### config.mk
export PLATFORM = ihp-sg13g2
export DESIGN_NAME = sync_fifo_flags
export DESIGN_NICKNAME = d
export VERILOG_FILES = /design/src/rtl/sync_fifo_flags.sv
export SDC_FILE = /design/constraint.sdc
export NUM_CORES = 1
export LEC_CHECK = 0
export ABC_AREA = 1
export BUFFER_PORTS_ARGS = -buffer_cell sg13g2_buf_2
export CAP_MARGIN = 0
export CORE_ASPECT_RATIO = 0.8
export CORE_MARGIN = 24
export CORE_UTILIZATION = 50
export DETAILED_ROUTE_END_ITERATION = 8
export PLACE_DENSITY = 0.72
export SLEW_MARGIN = 5
export SYNTH_ARGS = -nofsm -noshare
export SYNTH_HDL_FRONTEND = slang
export SYNTH_SLANG_ARGS = --single-unit
### constraint.sdc
create_clock -name clk -period 1.1 [get_ports clk]
set_input_delay 0.22 -clock clk [delete_from_list [all_inputs] [get_ports clk]]
set_output_delay 0.22 -clock clk [all_outputs]
set_load 0.01 [all_outputs]
### src/rtl/sync_fifo_flags.sv
// Single-clock FIFO with occupancy count, almost-full/almost-empty thresholds and error pulses.
// Define SYNC_FIFO_FWFT_EN for first-word fall-through reads; default is 1-cycle registered read.
module sync_fifo_flags #(
  parameter int unsigned DATA_WIDTH = 8,
  parameter int unsigned DEPTH_FIFO = 16,
  parameter int unsigned AF_LEVEL   = 12,
  parameter int unsigned AE_LEVEL   = 4
) (
  input  logic                          clk,
  input  logic                          reset,
  input  logic                          wr_en,
  input  logic [DATA_WIDTH-1:0]         input_data,
  input  logic                          rd_en,
  output logic [DATA_WIDTH-1:0]         output_data,
  output logic                          empty,
  output logic                          full,
  output logic                          almost_empty,
  output logic                          almost_full,
  output logic [$clog2(DEPTH_FIFO):0]   count,
  output logic                          overflow,
  output logic                          underflow
);

  localparam int unsigned PtrW = $clog2(DEPTH_FIFO);
  localparam int unsigned CntW = PtrW + 1;

  localparam logic [CntW-1:0] Depth   = CntW'(DEPTH_FIFO);
  localparam logic [CntW-1:0] AfLevel = CntW'(AF_LEVEL);
  localparam logic [CntW-1:0] AeLevel = CntW'(AE_LEVEL);

  logic [DATA_WIDTH-1:0] mem_q [DEPTH_FIFO];
  logic [PtrW-1:0]       wr_ptr_q, rd_ptr_q;
  logic [CntW-1:0]       count_q, count_d;
  logic                  overflow_q, underflow_q;
  logic                  wr_ok, rd_ok;

  assign empty        = (count_q == '0);
  assign full         = (count_q == Depth);
  assign almost_empty = (count_q <= AeLevel);
  assign almost_full  = (count_q >= AfLevel);
  assign count        = count_q;
  assign overflow     = overflow_q;
  assign underflow    = underflow_q;

  // A read frees a slot in the same cycle, so a write into a full FIFO is legal alongside it.
  assign rd_ok = rd_en & ~empty;
  assign wr_ok = wr_en & (~full | rd_ok);

  always_comb begin
    count_d = count_q;
    if (wr_ok && !rd_ok) begin
      count_d = count_q + CntW'(1);
    end else if (rd_ok && !wr_ok) begin
      count_d = count_q - CntW'(1);
    end
  end

  // Storage is deliberately left out of reset.
  always_ff @(posedge clk) begin
    if (!reset && wr_ok) begin
      mem_q[wr_ptr_q] <= input_data;
    end
  end

  always_ff @(posedge clk) begin
    if (reset) begin
      wr_ptr_q    <= '0;
      rd_ptr_q    <= '0;
      count_q     <= '0;
      overflow_q  <= 1'b0;
      underflow_q <= 1'b0;
    end else begin
      if (wr_ok) wr_ptr_q <= wr_ptr_q + PtrW'(1);
      if (rd_ok) rd_ptr_q <= rd_ptr_q + PtrW'(1);
      count_q     <= count_d;
      overflow_q  <= wr_en & ~wr_ok;
      underflow_q <= rd_en & empty;
    end
  end

`ifdef SYNC_FIFO_FWFT_EN
  // Head word is always visible; while empty it shows whatever sits at rd_ptr.
  assign output_data = mem_q[rd_ptr_q];
`else
  logic [DATA_WIDTH-1:0] rdata_q;

  always_ff @(posedge clk) begin
    if (reset) begin
      rdata_q <= '0;
    end else if (rd_ok) begin
      rdata_q <= mem_q[rd_ptr_q];
    end
  end

  assign output_data = rdata_q;
`endif

endmodule
# Word-level counts from Yosys, hierarchy flattened
# Memories as Yosys holds them, arrays and structs flattened. A register that Yosys moved wholly into a read port is not among the register bits.
# Index checks and enable logic that the tools add are counted.
[word_totals]
out_inout_bits = 19
mem_bits_rw = 128
elab_cells = 33
reg_bits = 15
n_memories = 1
[op_classes]
reduce_logical = 8
mux = 4
n_lt_le_gt_ge = 2
eq_ne = 1
bitwise = 8
add_sub_neg = 4
[mem_list]
columns = ["memory", "depth", "word_bits", "rd", "rd_ports_with_merged_regs", "wr", "line", "text"]
rows = [
  ["mem_q", 16, 8, 1, 1, 1, "31", "logic [DATA_WIDTH-1:0] mem_q [DEPTH_FIFO];"],
]
[ops]
columns = ["cell", "n"]
rows = [
  ["$mux W5", 2],
  ["$add A4 B1 Y4 const B", 2],
  ["$add A5 B1 Y5 const B", 1],
  ["$eq A5 B5 Y1 const B", 1],
  ["$ge A5 B4 Y1 const B", 1],
  ["$le A5 B3 Y1 const B", 1],
  ["$logic_not A5 Y1", 1],
  ["$sub A5 B1 Y5 const B", 1],
  ["$and A1 B1 Y1", 4],
  ["$logic_and A1 B1 Y1", 3],
  ["$logic_not A1 Y1", 3],
  ["$not A1 Y1", 3],
  ["$mux W1", 2],
  ["$reduce_bool A2 Y1", 1],
  ["$or A1 B1 Y1", 1],
]

# Longest topological paths before layout
# Gate-level depths: netlist of the first run.
[depth]
word_depth = 9
depth_mapped = 12
mapped_depth_nobuf = 12

# Worst setup path after synthesis of the first run
# Ideal clock, no wire load.
[synth_path]
path_type = "register to register"
startpoint = "register count_q[2] (netlist: count[2])"
endpoint = "memory mem_q[11][0]"
arrival_time_ns = 1.114
stages_incl_launch_ff = 12
period_less_slack_ns = 1.242
setup_ns = 0.128
path_slack_ns = -0.142
path_cell_list = "dfrbpq_1 -> nor2_1 -> nand3_1 -> inv_2 -> nand2_2 -> nand2_2 -> nor2_2 -> nand2_2 -> nor2_2 -> nand2_2 -> buf_8 -> o21ai_1"
[synth_rtl]
columns = ["item", "line", "text"]
rows = [
  ["start, declared", "33", "logic [CntW-1:0] count_q, count_d;"],
  ["start signal, assigned", "75", "count_q <= count_d;"],
  ["$eq A5 B5 Y1", "38", "assign full = (count_q == Depth);"],
  ["net full", "16", "output logic full,"],
  ["$not A1 Y1", "47", "assign wr_ok = wr_en & (~full | rd_ok);"],
  ["$or A1 B1 Y1", "47", ""],
  ["$and A1 B1 Y1", "47", ""],
  ["$logic_and A1 B1 Y1", "60", "if (!reset && wr_ok) begin"],
  ["$mux W1", "60", ""],
  ["$mux W1 (implied by the code)", "61", "mem_q[wr_ptr_q] <= input_data;"],
  ["end, declared", "31", ""],
]
# The timed path passes the listed nets, and every way through them passes these cells.

# Worst setup path after layout of the first run
[layout_path]
startpoint = "register count_q[1] (netlist: count[1])"
endpoint = "memory mem_q[1][2]"
[layout_between]
elab_chain_len = 8
[layout_rtl]
columns = ["item", "line", "text"]
rows = [
  ["$logic_not A5 Y1", "37", "assign empty = (count_q == '0);"],
  ["$not A1 Y1", "46", "assign rd_ok = rd_en & ~empty;"],
  ["$and A1 B1 Y1", "46", ""],
  ["$or A1 B1 Y1 *", "47", ""],
  ["$and A1 B1 Y1 *", "47", ""],
  ["$logic_and A1 B1 Y1 *", "60", ""],
  ["$mux W1 *", "60", ""],
  ["$mux W1 (implied by the code) *", "61", ""],
]
# Mark *: on every way between the ends. The rest lies on a longest branch, timed or not.

==> run metrics, run 1 <==
status=finished with violations; failing checks=max-fanout violations, negative setup slack; fin crit share=124%; post-route minimum period=1.36 ns; Top cell by count, worst path=nand2_2; mux cell area share after synthesis=0%; post-synthesis xor/xnor area fraction=0%; clock tree buffer depth=3; Mapped Area=~13000 µm²; Main synth FF type=dfrbpq_1; synthesis warning total=1; # port buffers=30; routed wire length per instance=25.1 µm; hpwl dp=20300 µm; core area=approximately 25000 µm²; clock skew=0.00818 ns; Final Hold Viols=0; Hold Path Depth=3; CTS Sinks=about 150; H-Tree Depth=5; number of fill cells in the layout=1098; startpoint types=flop; commonest non-fill, non-tap cell in the layout=tiehi; RePlAce Congestion=0.462; Cell Area, Placed=approximately 16000 µm²; Slew HR=89.6%; Syn Inst Count=~800; first-pass GRT wire length=45000 µm; Worst-Margin Slew=0.261 ns; Yosys reg bits=151; Setup crit end=mem_q[1][2]; final worst setup slack=-0.259 ns; area growth from synthesis to layout=40.7%; Int Pwr=around 14 mW; I/O pin count=31; total number of vias=between 6000 and 7000; DRT Wirelength=29600 µm; sequential share of power=47.3%; hold_buf cts=0; Final ANT Viol Nets=0; n_diodes=0; simple-gate share of the synthesized area=between 20% and 30%; Hold WS=0.137 ns; DR iter-0 viols=between 400 and 500; Net Sw Power=approximately 4 mW; initial core utilization=51.8%; Leak=582 nW; post-route cell area=18400 µm²; Worst IR Drop VDD=36.1 mV; HP Class=input port to flop; worst stage delay on the critical path=between 0.15 and 0.2 ns; DIE HEIGHT=193 µm; register area share after synthesis=56.6%; cells on worst reg2reg path=11; Detailed Routing Iterations Pass 1=5; Final nets=1182; Die Wd=229 µm; Reg2Reg Setup Slack=-0.26 ns; CTS buffer count=49; grt total ovfl=0; Mean Syn Cell Area=16.3 µm²; Max Clk Rate=about 0.74 GHz; worst path required time=1.33 ns; layout cell share with drive strength beyond 1=24.6%; CP max-delay cell=dfrbpq_2; Worst R2R Start=count[1]; RSZ-0062 raised after global routing=yes; Final Non-Filler Cells=~1200; Crit. End Element=flop; Worst-Skew Late Latency=~0.37 ns; largest net degree at the start of global routing=17; Clock power frac=34.9%; Place WS=-0.268 ns; Worst-path clk slew=~0.03 ns; Root Buffer=buf_8; cell-by-cell trace of the critical path=nor2_2 -> nand3_1 -> inv_2 -> nand2_2 -> nand2_2 -> buf_1 -> nor4_2 -> buf_8 -> nand2_2 -> buf_2 -> o21ai_1; Final setup viols=147; Well Taps=0; Crit path buffers/inverters=4; total of max-cap violations=0; power density cells=979 nW/µm²; complex-gate fraction of the synthesized area=13.8%; Rows=37; Critical Path Source=count[1]; max-fanout violation count=1; Post-Place Cells=1082; critical path type=flop to flop; CTS tree=done; main combinational cell family by area after synthesis=simple AND/OR/NAND/NOR gates; Crit Path Max Fanout=5; Sw Share=21.8%; Vias/cell=5.68; commonest non-fill, non-tap cells in the layout=151 x tiehi, 145 x dfrbpq_1, 144 x o21ai_1; initial antenna violation count=0; DR DRC count=0; Worst Path Arrival=1.59 ns; Worst path depth=11; vias in the first global route=6712; Largest delay share family, worst path=simple AND/OR/NAND/NOR gates; combinational share of power=17.7%; Final Max Tran Viols=0; reg-to-reg critical path endpoint=mem_q[1][2]; full die area=44100 µm²; Yosys cell types=24; Total GRT Usage=8.90%
[registers in the layout, indices dropped and copies added, names as in the netlist]
| register | cells |
|---|---|
| count | 5 |
| rd_ptr_q | 4 |
| output_data | 8 |
| mem_q | 128 |
| wr_ptr_q | 4 |
| underflow | 1 |
| overflow | 1 |
[per-layer routing]
| metal | track usage (%) | wire length (µm) | up-vias |
|---|---|---|---|
| Metal5 | 0 | 31 | - |
| Metal4 | 0.131 | 1320 | 4 |
| Metal3 | 14.9 | 13300 | 213 |
| Metal2 | 21.2 | 14900 | 3054 |
| Metal1 | - | - | 3415 |
[repair_timing]
item	CTS	global route
endpoints found under the setup margin	150	153
gates resized for setup	90	60
setup buffers	34	13
pin swaps	29	24
[cell families (layout without fill, tap and decap cells)]
| family | Yosys count | after routing |
|---|---|---|
| AO/OA/AOI/OAI | 194 | 194 |
| buffers and inverters | 80 | 304 |
| flip-flops | 151 | 151 |
| other | 1 | 151 |
| AND/OR/NAND/NOR | 377 | 377 |
[worst register-to-register path, stage delays in order, from the launching register on]
cell and delay (ns):
dfrbpq_2 0.19, nor2_2 0.04, nand3_1 0.06, inv_2 0.04
nand2_2 0.05, nand2_2 0.10, buf_1 0.11, nor4_2 0.17
buf_8 0.13, nand2_2 0.10, buf_2 0.13, o21ai_1 0.11
[cell usage after synthesis (3+ instances only)]
library cell	instances	share of area (%)
nor2_1	30	1.7
nand2_1	161	8.9
nor4_2	3	0.50
buf_2	6	0.42
nor3_1	13	0.90
a21oi_1	34	2.4
inv_1	29	1.2
o21ai_1	144	10
a22oi_1	11	0.91
and2_1	4	0.28
buf_1	28	1.6
nand2b_1	57	4.0
buf_4	12	1.3
dfrbpq_1	151	57
nor2_2	6	0.50
nor2b_1	4	0.28
nand3_1	71	4.9
buf_8	4	0.72
nand2_2	27	2.2
a221oi_1	4	0.44
[final cells by class]
type	count	area, µm²	area share (%)
Timing Repair Buffer	216	2900	15.7
Clock buffer	49	1500	8.18
Tie cell	151	1100	5.96
Inverter	30	209	1.13
Sequential cell	151	7410	40.3
Clock inverter	9	49.0	0.266
Multi-Input combinational cell	571	5230	28.5
[power groups by stage]
stage | sequential, mW | clock (mW) | combinational [mW]
2_1_floorplan | 8.52 | 0 | 1.36
3_3_place_gp | 8.54 | 0 | 2.38
3_5_place_dp | 8.55 | 0 | 2.42
4_1_cts | 8.52 | 6.30 | 2.86
5_1_grt | 8.57 | 6.55 | 3.46
6_report | 8.53 | 6.30 | 3.19
[per-stage QoR]
stage	util [%]	setup TNS [ns]	power (mW)
6_report	72.9	-23.18	18.0
5_1_grt	72.9	-35.09	18.6
4_1_cts	71.2	-13.60	17.7
3_5_place_dp	61.9	-19.61	11.0
3_3_place_gp	61.9	-16.32	10.9
2_1_floorplan	-	-10.78	9.88
[worst min path at each step]
stage	start	endpoint	slack [ns]
floorplan	mem_q[12][5]	mem_q[12][5]	0.27
global placement	mem_q[9][0]	mem_q[9][0]	0.27
detailed placement	mem_q[9][3]	mem_q[9][3]	0.28
CTS	rd_en	underflow	0.11
global route	input_data[4]	mem_q[14][4]	0.13
finish	input_data[4]	mem_q[14][4]	0.14
(Power assumes the default switching activity.)
==> inputs of run 2 (changes only) <==
- PLACE_DENSITY: 0.72 -> 0.69
- clock period: 1.1 -> 1.6 ns (I/O delays scaled with it)
==> run metrics, run 2 (synthesized netlist as in run 1, its figures left out) <==
worst stage delay on the critical path=0.25 ns (was 0.19 ns); failing checks=max-fanout violations (was max-fanout violations, negative setup slack); Crit. End Element=flop (unchanged); fin crit share=92.9% (was 124%); Max Clk Rate=0.673 GHz (was 0.736 GHz); Well Taps=0 (unchanged); total number of vias=6234 (was 6686); Root Buffer=buf_8 (unchanged); Worst-Skew Late Latency=0.37 ns (about the same); Leak=651 nW (was 582 nW); largest net degree at the start of global routing=17 (unchanged); max-fanout violation count=1 (unchanged); commonest non-fill, non-tap cells in the layout=161 x nand2_1, 151 x dfrbpq_1, 151 x tiehi (was 151 x tiehi, 145 x dfrbpq_1, 144 x o21ai_1); top layer in use=Metal5 (unchanged); Detailed Routing Iterations Pass 1=4 (was 5); Top cell by count, worst path=nand2_2 (unchanged); critical path type=flop to flop (unchanged); cells on worst reg2reg path=10 (was 11); Largest delay share family, worst path=simple AND/OR/NAND/NOR gates (unchanged); DR WL Metal4=686 µm (was 1320 µm); reg-to-reg critical path endpoint=mem_q[14][6] (was mem_q[1][2]); Clock power frac=36.7% (was 34.9%); Crit Path Max Fanout=8 (was 5); core area=25200 µm² (unchanged); power density cells=716 nW/µm² (was 979 nW/µm²); Final nets=1102 (was 1182); Final Max Tran Viols=0 (unchanged); Total Power=11.7 mW (was 18.0 mW); worst path required time=1.82 ns (was 1.33 ns); DR DRC count=0 (unchanged); Worst-Margin Slew=0.314 ns (was 0.261 ns); Total GRT Usage=8.27% (was 8.90%); Final setup viols=0 (was 147); TNS Setup=0 ns (was -23.18 ns); layout cell share with drive strength beyond 1=12.8% (was 24.6%); clock tree buffer depth=3 (unchanged); area growth from synthesis to layout=25.0% (was 40.7%); DR iter-0 viols=375 (was 478); DIE HEIGHT=193 µm (unchanged); initial antenna violation count=0 (unchanged); commonest non-fill, non-tap cell in the layout=nand2_1 (was tiehi); CTS Sinks=151 (unchanged); DRT Wirelength=27000 µm (was 29600 µm); vias in the first global route=6248 (was 6712); first-pass GRT wire length=41500 µm (was 45000 µm); post-route cell area=16300 µm² (was 18400 µm²); WL Metal3=13000 µm (was 13300 µm); Final Hold Viols=0 (unchanged); Final Non-Filler Cells=1097 (was 1177); n_diodes=0 (unchanged); post-route minimum period=1.49 ns (was 1.36 ns); Top reg by flops=mem_q (unchanged); routed wire length per instance=24.6 µm (was 25.1 µm); CTS tree=done (unchanged); CP max-delay cell=dfrbpq_1 (was dfrbpq_2); Cell Area, Placed=14800 µm² (was 15600 µm²); Worst R2R Start=count[2] (was count[1]); H-Tree Depth=5 (unchanged); Reg2Reg Setup Slack=0.11 ns (was -0.26 ns); sequential share of power=50.0% (was 47.3%); # port buffers=30 (unchanged); startpoint types=flop (unchanged); Rows=37 (unchanged); utilization after layout=64.7% (was 72.9%); combinational share of power=13.3% (was 17.7%); Worst-path clk slew=0.02 ns (was 0.03 ns); Crit path buffers/inverters=3 (was 4); CTS buffer count=49 (unchanged); hpwl dp=20000 µm (was 20300 µm); I/O pin count=31 (unchanged); Net Sw Power=2.46 mW (was 3.92 mW); status=finished with violations (unchanged); Final ANT Viol Nets=0 (unchanged); initial core utilization=51.8% (unchanged); HP Class=input port to flop (unchanged); Critical Path Source=count[2] (was count[1]); Worst Path Arrival=1.71 ns (was 1.59 ns); clock skew=0.00364 ns (was 0.00818 ns); RSZ-0062 raised after global routing=no (was yes); Die Wd=229 µm (unchanged); wl on Metal2=13300 µm (was 14900 µm); Sw Share=21.0% (was 21.8%); grt total ovfl=0 (unchanged); cell-by-cell trace of the critical path=nor2_1 -> nand3_1 -> inv_2 -> nand2_2 -> nand2_2 -> nor4_2 -> buf_1 -> nand2_2 -> buf_1 -> o21ai_1 (was nor2_2 -> nand3_1 -> inv_2 -> nand2_2 -> nand2_2 -> buf_1 -> nor4_2 -> buf_8 -> nand2_2 -> buf_2 -> o21ai_1); Largest register FFs=128 (unchanged); Int Pwr=9.25 mW (was 14.1 mW); Worst IR Drop VDD=13.9 mV (was 36.1 mV); total of max-cap violations=0 (unchanged); Setup crit end=mem_q[14][6] (was mem_q[1][2]); full die area=44100 µm² (unchanged); Worst path depth=10 (was 11); Post-Place Cells=1038 (was 1082); Vias/cell=5.68 (about the same); Slew HR=87.5% (was 89.6%); RePlAce Congestion=0.451 (was 0.462)
-- run 2: cell count changes in the layout (fill, tap and decap cells not counted), sizes merged --
| cell | change |
|---|---|
| buf | -80 |
-- run 2: cell type report --
class / count / area [µm²]
Clock buffer: 49 / 1500
Tie cell: 151 / 1100
Clock inverter: 9 / 49.0
Timing Repair Buffer: 136 / 1150
Fill cell: 1263 / 8900
Multi-Input combinational cell: 571 / 4980
Sequential cell: 151 / 7400
Inverter: 30 / 165
-- run 2: per-stage QoR --
stage                     worst slack [ns]  hold slack (ns)
after floorplan                      0.358            0.266
after global placement               0.167            0.275
after detailed placement             0.120            0.278
after CTS                           0.0854            0.147
after global routing                0.0107            0.150
final                                0.114            0.166
-- run 2: power by group through the flow --
stage | logic (mW) | clock network [mW] | registers, mW
after global routing | 1.75 | 4.48 | 5.88
after detailed placement | 1.53 | 0 | 5.89
after floorplan | 0.933 | 0 | 5.86
after global placement | 1.50 | 0 | 5.89
after CTS | 1.55 | 4.31 | 5.85
final | 1.56 | 4.30 | 5.85
-- run 2: repair_timing --
action,4_1_cts,5_1_grt
endpoints found under the hold margin,0,0
hold buffers,0,0
setup buffers,0,1
resized for setup,0,2
setup endpoints to repair,0,11
-- run 2: how the worst min path moves through the flow --
| stage | from | endpoint | depth (start not counted) |
|---|---|---|---|
| after floorplan | mem_q[12][5] | mem_q[12][5] | 2 |
| after global placement | mem_q[1][7] | mem_q[1][7] | 2 |
| after detailed placement | mem_q[13][1] | mem_q[13][1] | 2 |
| after CTS | wr_en | overflow | 3 |
| after global routing | wr_en | overflow | 3 |
| final | reset | wr_ptr_q[3] | 2 |
-- run 2: worst register-to-register path, stage delays in order (launching register included) --
cell	delay, ns
dfrbpq_1	0.25
nor2_1	0.08
nand3_1	0.08
inv_2	0.04
nand2_2	0.04
nand2_2	0.10
nor4_2	0.10
buf_1	0.20
nand2_2	0.13
buf_1	0.18
o21ai_1	0.13
-- run 2: per-layer routing --
metal	vias to the layer above	track usage [%]
Metal4	6	0
Metal3	128	14.6
Metal5	-	0
Metal2	2850	18.9
Metal1	3250	-
==> inputs of run 3 (changes only) <==
- CORE_UTILIZATION: 50 -> 41
- PLACE_DENSITY: 0.69 -> 0.59
==> run metrics, run 3 (synthesized netlist as in run 1, its figures left out) <==
Final Max Tran Viols=0 (unchanged); first-pass GRT wire length=42300 µm (was 41500 µm); Final ANT Viol Nets=0 (unchanged); CTS tree=done (unchanged); reg-to-reg critical path endpoint=mem_q[7][6] (was mem_q[14][6]); DR DRC count=0 (unchanged); hold_buf cts=0 (unchanged); wl on Metal2=13700 µm (was 13300 µm); Total GRT Usage=7.22% (was 8.27%); Post-Place Cells=1031 (was 1038); Max Clk Rate=0.673 GHz (about the same); RSZ-0062 raised after global routing=no (unchanged); Worst Path Arrival=1.71 ns (about the same); Crit Path Max Fanout=8 (unchanged); total number of vias=5987 (was 6234); H-Tree Depth=5 (unchanged); Rows=41 (was 37); Worst R2R Start=count[0] (was count[2]); DR WL Metal4=282 µm (was 686 µm); max-fanout violation count=1 (unchanged); CTS Sinks=151 (unchanged); Final Non-Filler Cells=1090 (was 1097); Worst-path clk slew=0.03 ns (was 0.02 ns); commonest non-fill, non-tap cells in the layout=161 x nand2_1, 151 x dfrbpq_1, 151 x tiehi (unchanged); Hold WS=0.170 ns (was 0.166 ns); Worst IR Drop VDD=16.3 mV (was 13.9 mV); Crit. End Element=flop (unchanged); startpoint types=flop (unchanged); routed wire length per instance=25.2 µm (was 24.6 µm); clock skew=0.00551 ns (was 0.00364 ns); n_diodes=0 (unchanged); grt total ovfl=0 (unchanged); Slew HR=88.5% (was 87.5%); Top reg by flops=mem_q (unchanged); CTS buffer count=49 (unchanged); TNS Setup=0 ns (unchanged); Place WS=0.0830 ns (was 0.120 ns); clock tree buffer depth=3 (unchanged); Final Hold Viols=0 (unchanged); Largest register FFs=128 (unchanged); vias in the first global route=6306 (was 6248); Critical Path Source=count[0] (was count[2]); worst hold endpoint=overflow (was wr_ptr_q[3]); core area=30900 µm² (was 25200 µm²); total of max-cap violations=0 (unchanged); power density cells=718 nW/µm² (was 716 nW/µm²); WL Metal3=13500 µm (was 13000 µm); Detailed Routing Iterations Pass 1=4 (unchanged); cells on worst reg2reg path=12 (was 10); status=finished with violations (unchanged); final worst setup slack=0.114 ns (about the same); post-route minimum period=1.49 ns (about the same); Worst-Skew Late Latency=0.37 ns (about the same); full die area=51400 µm² (was 44100 µm²); largest net degree at the start of global routing=17 (unchanged); hpwl dp=20800 µm (was 20000 µm); DIE HEIGHT=208 µm (was 193 µm); cts repair resizes=0 (unchanged); initial core utilization=42.4% (was 51.8%); Worst-Margin Slew=0.289 ns (was 0.314 ns); fin crit share=92.9% (about the same); layout cell share with drive strength beyond 1=12.9% (was 12.8%); I/O pin count=31 (unchanged); Root Buffer=buf_8 (unchanged); area growth from synthesis to layout=24.7% (was 25.0%); Hold Path Depth=3 (was 2); commonest non-fill, non-tap cell in the layout=nand2_1 (unchanged); Final setup viols=0 (unchanged); RePlAce Congestion=0.482 (was 0.451); Die Wd=248 µm (was 229 µm); DR iter-0 viols=189 (was 375); worst path required time=1.83 ns (was 1.82 ns); Final nets=1095 (was 1102); Worst Hold Launch=wr_en (was reset); critical path type=flop to flop (unchanged); DRT Wirelength=27500 µm (was 27000 µm); initial antenna violation count=0 (unchanged); Well Taps=0 (unchanged); Leak=992 nW (was 651 nW); Reg2Reg Setup Slack=0.11 ns (about the same); HP Class=input port to flop (unchanged); failing checks=max-fanout violations (unchanged); Vias/cell=5.49 (was 5.68); # port buffers=30 (unchanged)
[run 3: what timing repair did]
action                     CTS  global route
setup buffers                0             1
setup endpoints to repair    0             3
hold endpoints to repair     0             0
[run 3: area by class of cell]
| cell class | instances | area, µm² |
|---|---|---|
| clock buffer | 49 | 1500 |
| clock inverter | 9 | 49.0 |
| fill | 1774 | 14600 |
| inverter | 30 | 165 |
| multi-input combinational | 571 | 4980 |
| sequential | 151 | 7400 |
| tie | 151 | 1100 |
| timing repair buffer | 129 | 1120 |
[run 3: through the flow]
| step | power, mW | util [%] | instance area (µm²) |
|---|---|---|---|
| floorplan | 6.79 | - | 14200 |
| global placement | 7.44 | 47.7 | 14700 |
| detailed placement | 7.46 | 47.7 | 14700 |
| CTS | 11.8 | 52.7 | 16300 |
| global route | 12.1 | 52.8 | 16300 |
| finish | 11.7 | 52.8 | 16300 |
[run 3: where the power goes]
group          switching [mW]  total, mW  internal (mW)
Clock                    1.33       4.31           2.98
Sequential              0.155       5.84           5.68
Combinational           0.981       1.56          0.581
[run 3: worst max-delay path, stage by stage, from the launching register on]
cell      delay [ns]
dfrbpq_1        0.22
nor2_2          0.10
nand3_1         0.07
inv_2           0.04
nand2_2         0.04
nand2_2         0.10
nor2_2          0.10
nand2_2         0.09
nor2_2          0.12
buf_8           0.11
nand2_2         0.07
buf_1           0.16
o21ai_1         0.11
[run 3: worst max-delay path by stage]
| stage | endpoint | slack (ns) | cells after the start |
|---|---|---|---|
| after global placement | mem_q[15][1] | 0.14 | 11 |
| final | mem_q[7][6] | 0.11 | 12 |
| after detailed placement | mem_q[15][0] | 0.08 | 10 |
| after floorplan | mem_q[11][0] | 0.36 | 11 |
| after global routing | output_data[6] | 0.008 | 9 |
| after CTS | mem_q[15][0] | 0.11 | 11 |
[run 3: routing by layer]
layer   track usage, %  part of all wire [%]
Metal3            13.0                    49
Metal2            16.3                    50
Metal4               0                   1.0
Metal5               0                     0
